### src/rtl/riscv_pkg.sv
// ============================================================================
// Module   : riscv_pkg
// Brief    : Shared types and defaults for the instruction fetch stage.
// Revision : 1.0
// ============================================================================
`default_nettype none

package riscv_pkg;

  typedef enum logic [1:0] {
    FETCH = 2'b00,
    HOLD  = 2'b01,
    FAULT = 2'b10
  } fetch_state_t;

  localparam int          C_INSTR_WIDTH = 32;
  localparam int          C_PC_STEP     = 4;
  localparam logic [63:0] C_RESET_PC    = 64'h0;
  localparam int          C_COUNT_WIDTH = 32;

endpackage

`default_nettype wire

### src/rtl/pc_register.sv
// ============================================================================
// Module   : pc_register
// Brief    : Program counter with load-over-increment priority and wraparound.
// Revision : 1.0
// ============================================================================
`default_nettype none

module pc_register #(
  parameter int                  WORDSIZE = 64,
  parameter logic [WORDSIZE-1:0] RESET_PC = '0,
  parameter int                  PC_STEP  = 4
) (
  input  logic                clk,
  input  logic                rst,
  input  logic                load_en,
  input  logic [WORDSIZE-1:0] load_value,
  input  logic                inc_en,
  output logic [WORDSIZE-1:0] pc
);

  localparam logic [WORDSIZE-1:0] C_STEP = WORDSIZE'(PC_STEP);

  logic [WORDSIZE-1:0] r_pc;

  // Increment is modulo 2^WORDSIZE by plain truncation of the sum.
  always_ff @(posedge clk or posedge rst) begin
    if (rst) begin
      r_pc <= RESET_PC;
    end else if (load_en) begin
      r_pc <= load_value;
    end else if (inc_en) begin
      r_pc <= r_pc + C_STEP;
    end
  end

  assign pc = r_pc;

endmodule

`default_nettype wire

### src/rtl/instruction_fetch.sv
// ============================================================================
// Module   : instruction_fetch
// Brief    : Fetch stage: PC, imem req/ready, instr valid/ready, redirects.
// Revision : 1.0
// ============================================================================
`default_nettype none

module instruction_fetch
  import riscv_pkg::*;
#(
  parameter int                  WORDSIZE    = 64,
  parameter int                  INSTR_WIDTH = C_INSTR_WIDTH,
  parameter logic [WORDSIZE-1:0] RESET_PC    = WORDSIZE'(C_RESET_PC),
  parameter int                  PC_STEP     = C_PC_STEP
) (
  input  logic                     clk,
  input  logic                     rst,
  output logic [WORDSIZE-1:0]      imem_addr,
  output logic                     imem_req,
  input  logic                     imem_ready,
  input  logic [INSTR_WIDTH-1:0]   imem_data,
  input  logic                     branch_taken,
  input  logic [WORDSIZE-1:0]      branch_target,
  input  logic                     stall,
  output logic [INSTR_WIDTH-1:0]   instr,
  output logic [WORDSIZE-1:0]      instr_pc,
  output logic                     instr_valid,
  input  logic                     instr_ready,
  output logic                     fetch_fault,
  output logic [C_COUNT_WIDTH-1:0] instr_count
);

  fetch_state_t             r_state;
  fetch_state_t             w_state_next;
  logic [WORDSIZE-1:0]      w_pc;
  logic [INSTR_WIDTH-1:0]   r_instr;
  logic [WORDSIZE-1:0]      r_instr_pc;
  logic                     r_fault;
  logic [C_COUNT_WIDTH-1:0] r_count;

  logic w_redirect;
  logic w_aligned;
  logic w_capture;
  logic w_accept;

  assign w_redirect = branch_taken && (r_state != FAULT);
  assign w_aligned  = (branch_target[1:0] == 2'b00);
  assign imem_req   = !rst && (r_state == FETCH) && !stall;
  // A redirect in the same cycle as a response throws the response away.
  assign w_capture  = imem_req && imem_ready && !branch_taken;
  assign w_accept   = (r_state == HOLD) && instr_ready && !stall && !branch_taken;

  pc_register #(
    .WORDSIZE (WORDSIZE),
    .RESET_PC (RESET_PC),
    .PC_STEP  (PC_STEP)
  ) u_pc (
    .clk        (clk),
    .rst        (rst),
    .load_en    (w_redirect && w_aligned),
    .load_value (branch_target),
    .inc_en     (w_capture),
    .pc         (w_pc)
  );

  always_comb begin
    w_state_next = r_state;
    if (w_redirect) begin
      w_state_next = w_aligned ? FETCH : FAULT;
    end else if (w_capture) begin
      w_state_next = HOLD;
    end else if (w_accept) begin
      w_state_next = FETCH;
    end
  end

  always_ff @(posedge clk or posedge rst) begin
    if (rst) begin
      r_state    <= FETCH;
      r_instr    <= '0;
      r_instr_pc <= '0;
      r_fault    <= 1'b0;
      r_count    <= '0;
    end else begin
      r_state <= w_state_next;
      if (w_capture) begin
        r_instr    <= imem_data;
        r_instr_pc <= w_pc;
      end
      if (w_accept) begin
        r_count <= r_count + 1'b1;
      end
      if (w_redirect && !w_aligned) begin
        r_fault <= 1'b1;
      end
    end
  end

  assign imem_addr   = w_pc;
  assign instr       = r_instr;
  assign instr_pc    = r_instr_pc;
  assign instr_valid = (r_state == HOLD);
  assign fetch_fault = r_fault;
  assign instr_count = r_count;

endmodule

`default_nettype wire

### config.mk
export PLATFORM = ihp-sg13g2
export DESIGN_NAME = instruction_fetch
export DESIGN_NICKNAME = d
export VERILOG_FILES = /design/src/rtl/riscv_pkg.sv /design/src/rtl/pc_register.sv /design/src/rtl/instruction_fetch.sv
export SDC_FILE = /design/constraint.sdc
export NUM_CORES = 1
export LEC_CHECK = 0
export BUFFER_PORTS_ARGS = -buffer_cell sg13g2_buf_2
export CORE_MARGIN = 25
export CORE_UTILIZATION = 57
export CTS_CLUSTER_DIAMETER = 80
export DETAILED_ROUTE_END_ITERATION = 6
export HOLD_SLACK_MARGIN = 0.08
export PLACE_DENSITY = 0.88
export RECOVER_POWER = 100
export SKIP_LAST_GASP = 1
export SYNTH_ARGS = -nofsm -noshare
export SYNTH_HDL_FRONTEND = slang
export SYNTH_SLANG_ARGS = --single-unit
### constraint.sdc
create_clock -name clk -period 6.9 [get_ports clk]
set_clock_uncertainty 0.1 [all_clocks]
set_input_delay 0.69 -clock clk [delete_from_list [all_inputs] [get_ports clk]]
set_output_delay 0.69 -clock clk [all_outputs]
set_load 0.05 [all_outputs]
* Word level (Yosys, flattened, before mapping) *
Index checks and enable logic that the tools add are counted.

storage, ports and cells
  bits in registers = 195
  input port bits = 102
  output and inout port bits = 195
  logic and storage cells = 34

operators by class
  $add $sub $neg = 2
  eq/ne operators = 2
  muxes and demuxes = 6
  reductions and logical operators = 18

operators with widths
  kind                                           number
  2-to-1 mux 64 bit                              2
  adder 64 x 3 -> 64 bit, second input constant  1
  adder 32 x 1 -> 32 bit, second input constant  1
  logical AND 1 bit                              10
  2-to-1 mux 2 bit                               4
  logical NOT 1 bit                              4
  logical NOT 2 bit                              2
  nonzero test 3 bit                             1
  == test 2 x 1 -> 1 bit, second input constant  1
  != test 2 bit, second input constant           1
  nonzero test 2 bit                             1

* Depth between registers and ports, before layout *
Gate-level depths: netlist of run 1.

  depth in word-level cells = 7
  depth in mapped cells = 10
  mapped depth without buffers = 5

* Cells and area by module *
Synthesis of run 1 repeated with hierarchy kept, for this count alone.

second synthesis, totals
  cells, all modules = 728
  area total of the unflattened synthesis = 15750.8 µm²

by module, submodules not included
  module             instances  cells each  area an instance (µm²)  sequential area each (µm²)
  instruction_fetch  1          342         9364.1                  6417.5
  pc_register        1          386         6386.7                  3135.3

* Worst setup path before layout of run 1 *
No wires, ideal clock.

  path type = input -> output
  start point = input stall
  end point = output imem_req
  arrival = 1120 ps
  required time = 6110 ps
  setup slack = 4990 ps
  stages = 3
  buffers on the path = 1
  cells stage by stage = or4_1 buf_2 inv_1

on the way
  cells in the longest elaborated chain, start to end = 2

RTL lines
  what               RTL line                 RTL
  from (decl)        instruction_fetch.sv:24  input logic stall,
  logical NOT 1 bit  instruction_fetch.sv:48  assign imem_req = !rst && (r_state == FETCH) && !stall;
  logical AND 1 bit  instruction_fetch.sv:48
  to (decl)          instruction_fetch.sv:19  output logic imem_req,

Every way passes these cells.

* Final worst setup path of run 1 *
  start point = register u_pc.r_pc[2] (netlist: u_pc.pc[2])
  end point = register u_pc.r_pc[53] (netlist: u_pc.pc[53])

on the way
  cells in the longest elaborated chain, start to end = 3

RTL lines
  what                    RTL line           RTL
  from (decl)             pc_register.sv:23  logic [WORDSIZE-1:0] r_pc;
  from (signal assigned)  pc_register.sv:30  r_pc <= load_value;
  from (signal assigned)  pc_register.sv:32  r_pc <= r_pc + C_STEP;
  adder 64 x 3 -> 64 bit  pc_register.sv:32
  2-to-1 mux 64 bit       pc_register.sv:31  end else if (inc_en) begin
  2-to-1 mux 64 bit       pc_register.sv:29  end else if (load_en) begin

Every way passes these cells. The select of a mux whose other input is x is not followed.
A chain may end at the register's enable or synchronous reset.

==> impl_metrics.toml, run 1 <==
[outcome]
status = "finished with violations"
violations = "fanout limit"

[worst_setup_path]
crit_type = "flip-flop to flip-flop"
cp-end-kind = "flip-flop"
worstPathMaxFanout = 8
critPathRequiredTime_ps = 7040
cp.arrival_ps = 2770
critPathLaunchType = "flip-flop"

[sta]
drv_fanout = 1
period_share_pct = 38.0
setup_violations = 0
slew_violations = 0
tns_ps = 0
max_freq_mhz = 381
rsz0062_at_grt = "no"
hold_violations = 0
relSlewSlack_pct = 70.9
tightest_slew_ps = 730
period_minus_slack_ps = 2620

[logic_synthesis]
synth_commonest_cells = "dfrbpq_1, nand3_1, nand2_1"
synth.most_common_cell = "dfrbpq_1"
ys_types = 34
yosysWarnings = 1
synth.top_cell.area_share_pct = 55.2
yosys.area.top_type = "dfrbpq_1"
synth_seq_area_share_pct = 55.2
netlist_top_cells_area = "dfrbpq_1, mux2_1, nand3_1"
ys.flop_type = "dfrbpq_1"
avgSynthCellArea_um2 = 18.7
netlist_area_um2 = 16900
yosys_register_bits = 191
synthCells = 905

[placed_design]
dpl.cell_count = 1210
place_congestion = 0.583
dp_hpwl_mm = 33.8
port_buffers = 292

[final_layout]
stdcell_count = 1260
fin_util_pct = 70.1
areaGrowthSynthToFinish_pct = 20.9
drive_above_1_share_pct = 12.1
n_antenna_cell = 0
layout.nets = 1363

[routing]
ant_nets = 0
drt_iter0_drc = 639
vias_per_cell = 6.61
drc_errors = 0
wl_metal3_mm = 18.8
wl_metal4_mm = 1.83
metal2Wirelength_mm = 22.3
vias = 8323
wl_per_cell_um = 34.1
routed_wl_mm = 42.9
dr.pass1.iters = 4

[die]
io_pins = 297
core_um2 = 29200
die_x_um = 222
die-area_um2 = 49500
die_h_um = 222
start_util_pct = 58.0
nWellTaps = 0
num_rows = 45

[clock_network]
path_clk_slew_ps = 30
cts-hold-fix-buffers = 0
clk_path_buf_depth = 3
h-tree-depth = 5
cts_num_sinks = 191
cts-root-buf = "buf_8"
clock_latency_ps = 370
cts_setup_buffers = 0
numCtsBuffers = 49
cts_tree = "built"
cts_resized = 0

[pwr]
leakage_nw = 675
cellPowerDensity_nw_per_um2 = 142
max-vdd-ir-drop_mv = 4.00

[run]
maxCapViolCount = 0

[global_route]
grt_pass1_vias = 8249
grt_max_degree = 17
grt_pass1_wl_mm = 62.9
antenna_found_initial = 0
grt_usage_pct = 11.2
grt_overflow_total = 0

[hold_path]
hold_class = "flip-flop to flip-flop"
metal layers:
layer,vias to the layer above,global-route usage [%],part of all wire (%)
Metal5,-,0,0.12
Metal4,6,0.413,4.3
Metal3,296,17.1,44
Metal1,4061,-,-
Metal2,3960,28.5,52
cells in the final DEF, fill, tap and decap left out, types with 26 or more instances in the layout:
cell,n
nand3_1,79
and2_1,26
mux2_1,58
a21o_1,27
nand2_1,74
nand4_1,36
buf_2,98
buf_8,33
buf_1,289
dfrbpq_1,191
nor2_1,26
o21ai_1,66
a22oi_1,44
inv_1,44
through the flow:
stage	instance area, um^2	setup slack [ps]	hold WS (ps)	total power (W)
after floorplan	17000	2660	231	0.00183
after global placement	19400	4390	166	0.00191
after detailed placement	19400	4320	177	0.00191
after CTS	20900	4630	187	0.00294
after global routing	20500	4060	200	0.00299
final	20500	4280	183	0.00292
power by group:
part	internal [W]	switching, W	total (W)
Combinational	0.0000657	0.000193	0.000259
Sequential	0.00158	0.0000490	0.00163
Clock	0.000688	0.000340	0.00103
flip-flops by register name (all words and copies together) (netlist names):
name / flops
fetch_fault: 1
instr: 32
instr_count: 32
instr_pc: 62
r_state: 2
u_pc.pc: 62
final cells by class:
class / instances / area (um^2)
timing repair buffer: 387 / 2990
clock buffer: 49 / 1500
sequential: 191 / 9360
inverter: 43 / 234
multi-input combinational: 585 / 6370
fill: 1371 / 8740
tie: 4 / 29.0
clock inverter: 1 / 5.44
logic make-up after synthesis:
kind of cell,count (synthesis),share of synthesized area (%)
simple gates,341,19.3
compound gates,149,9.18
mux,58,6.21
buf+inv,128,6.84
xor+xnor,37,3.17
other cells,1,0.0428
flops,191,55.2
critical path, cell delays in order (launching register included):
cell and delay [ps]:
dfrbpq_1 250, nand3_1 240, nor4_1 650, nand4_1 690
buf_1 280, nor4_1 190, o21ai_1 100
final timing paths:
path,cells after the start,start,slack (ps),to
setup / recovery,6,u_pc.pc[2],4280,u_pc.pc[53]
hold / removal,2,instr_pc[13],180,instr_pc[13]
setup reg to reg,6,u_pc.pc[2],4280,u_pc.pc[53]
hold reg to reg,2,instr_pc[13],180,instr_pc[13]
max in group asynchronous,6,rst,5090,instr_pc[39]
min in group asynchronous,3,rst,760,u_pc.pc[57]
No activity file was read; power rests on OpenSTA's default activity.
==> run 2, diff against run 1 <==
Settings changed: ABC_AREA from default to 1, CORE_UTILIZATION 57 to 47, PLACE_DENSITY 0.88 to 0.78.
Clock period 6.9 ns to 2.4 ns, I/O delays scaled along.
==> run 2 against run 1 <==
- the flow finishes with violations (fanout limit, setup timing)
- final area increased by 11%
- sequential share of layout area down 4.5 points
- highest routed layer unchanged
- first-iteration DRC count down 4.5%
- synthesized cell count grew 4.3%
- largest cell class unchanged
- via count is 6.7% higher
==> impl_metrics.toml, run 2 <==
[outcome]
status = "finished with violations"
violations = "fanout limit, setup timing"

[pwr]
p_int_w = 0.00931
switching_share_pct = 36.3
switchingPower_w = 0.00531
max-vdd-ir-drop_mv = 8.15
cellPowerDensity_nw_per_um2 = 642
combinationalPowerShare_pct = 33.1
clockPowerShare_pct = 20.4
leakage_nw = 897
seqPwrFrac_pct = 46.5

[die]
die_x_um = 237
die_h_um = 237
core_um2 = 34500
num_rows = 49
start_util_pct = 47.7
io_pins = 297
die-area_um2 = 56200
nWellTaps = 0

[placed_design]
dp_hpwl_mm = 35.1
port_buffers = 292
dp_slack_ps = -76.2
place_congestion = 0.580
dpl.cell_count = 1290
dpl_cell_area_um2 = 19500

[worst_setup_path]
worstPathMaxFanout = 4
critical_path.n_buffers_inverters = 2
cp.arrival_ps = 2580
r2r_start = "u_pc.pc[2]"
cp-end-kind = "flip-flop"
reg2reg_to = "u_pc.pc[61]"
reg2reg_setup_slack_ps = -30
cpLargestDelayFamily = "simple AND/OR/NAND/NOR gates"
slowest_delay_ps = 200
critPathRequiredTime_ps = 2550
worst-path-stages = 16
reg2reg_depth = 16
critPathLaunch = "u_pc.pc[2]"
cp_slowest_cell = "nor4_2"
critPathLaunchType = "flip-flop"
path_cells = "nand2_2 -> nor3_2 -> nand4_1 -> buf_2 -> nor4_2 -> nand2_2 -> nor3_2 -> nand3_1 -> nor3_2 -> nand4_1 -> buf_2 -> nor3_2 -> nand3_1 -> xnor2_1 -> nand2_1 -> nand2_1"
cp_common_cell = "nor3_2"
crit_type = "flip-flop to flip-flop"

[hold_path]
whs_endpoint = "u_pc.pc[14]"
hold_path_depth = 5
hold_class = "primary input to flip-flop"
hp-start = "imem_ready"

[global_route]
metal3_usage_pct = 17.1
top_usage_layer = "Metal2"
antenna_found_initial = 0
grt_overflow_total = 0
grt_pass1_wl_mm = 67.1
metal2_usage_pct = 26.2
use_metal4_pct = 0.196
grt_usage_pct = 10.6
grt_max_degree = 17
grt_pass1_vias = 8698

[final_layout]
final_common_cell = "buf_1"
n_antenna_cell = 0
layout.nets = 1593
stdcell_count = 1490
drive_above_1_share_pct = 15.8
fin_util_pct = 66.0
layout_common_cells = "buf_1, dfrbpq_1, buf_2"
n_fill_cell = 1705
design_area_um2 = 22800
areaGrowthSynthToFinish_pct = 38.4

[logic_synthesis]
ys_types = 31
synthCells = 944
synth_comb_area_leader = "simple AND/OR/NAND/NOR gates"
netlist_top_cells_area = "dfrbpq_1, xnor2_1, mux2_1"
yosys_register_bits = 191
yosys.area.top_type = "dfrbpq_1"
synth_compound_area_share_pct = 10.0
avgSynthCellArea_um2 = 17.4
netlist_area_um2 = 16400
ys.flop_type = "dfrbpq_1"
synth_simple_gate_area_share_pct = 17.3
synth_xor_area_share_pct = 5.47
synth_commonest_cells = "dfrbpq_1, inv_1, nor2_1"
yosysWarnings = 1
synth.mux.area_fraction_pct = 4.52
synth.most_common_cell = "dfrbpq_1"
synth.top_cell.area_share_pct = 56.9
synth_seq_area_share_pct = 56.9

[routing]
vias_per_cell = 5.96
vias = 8882
wl_metal4_mm = 2.20
routed_wl_mm = 47.0
dr.pass1.iters = 4
ant_nets = 0
metal2Wirelength_mm = 23.5
drt_iter0_drc = 610
drc_errors = 0
wl_per_cell_um = 31.5
wl_metal3_mm = 21.3

[sta]
relSlewSlack_pct = 81.1
tightest_slew_ps = 474
drv_fanout = 1
period_minus_slack_ps = 2430
max_freq_mhz = 412
rsz0062_at_grt = "yes"
hold_violations = 0
setup_violations = 3
slew_violations = 0
hold_slack_ps = 151
period_share_pct = 101
setup_ws_ps = -27.1

[clock_network]
numCtsBuffers = 49
clock_latency_ps = 370
cts_num_sinks = 191
path_clk_slew_ps = 30
h-tree-depth = 5
clk_path_buf_depth = 3
cts-root-buf = "buf_8"
cts_tree = "built"

[run]
maxCapViolCount = 0
## run 2: cell count changes after synthesis, sizes merged, moves of 19 or more
cell and delta:
buf -35, xnor2 +36, a21o -23, nor2 +76, and2 -24, nand4 -26
inv +61, or4 -19, a21oi +57, nand3 -27
## run 2: final cells by class
type                       instances  area, um^2  share of cell area, %
clock buffer                      49        1500                   6.61
multi-input combinational        598        6200                   27.2
clock inverter                     1        5.44                 0.0239
tie                                4        29.0                  0.128
inverter                         104         570                   2.50
timing repair buffer             543        5090                   22.4
sequential                       191        9370                   41.2
## run 2: logic make-up after synthesis
kind of cell,after synthesis
AOI/OAI and AO/OA,170
xor gates and xnor gates,62
buffers and inverters,154
DFF,191
muxes,41
other,1
and+or+nand+nor,325
## run 2: power groups by stage
stage               Sequential [W]  Clock, W  Combinational, W
floorplan                  0.00872         0           0.00124
global placement           0.00676         0           0.00489
detailed placement         0.00680         0           0.00494
CTS                        0.00678   0.00300           0.00505
global route               0.00691   0.00314           0.00515
finish                     0.00680   0.00298           0.00484
## run 2: what timing repair did
item,4_1_cts,5_1_grt
setup buffers,4,49
setup endpoints to repair,5,33
hold buffers,97,0
endpoints found under the hold margin,97,0
pin swaps,3,33
gates resized for setup,1,20
## run 2: worst max-delay path by stage
stage,endpoint,slack [ps]
finish,u_pc.pc[61],-30
global route,u_pc.pc[61],-260
CTS,u_pc.pc[61],0.09
detailed placement,u_pc.pc[61],-80
global placement,u_pc.pc[61],50
floorplan,instr_count[28],180
## run 2: metrics by stage
stage               power, W  TNS (ps)
floorplan            0.00997         0
global placement      0.0117         0
detailed placement    0.0117      -186
CTS                   0.0148         0
global route          0.0152     -2920
finish                0.0146     -45.9
## run 2: worst min-delay path, delay by kind of cell
family                 cells  cell delay [ps]
buffers and inverters      1               60
and+or+nand+nor            4              290
## run 2: per-layer routing
layer | vias up | share of wire (%)
Metal3 | 341 | 45
Metal1 | 4396 | -
Metal2 | 4143 | 50
Metal4 | 2 | 4.7
Metal5 | - | 0.0085
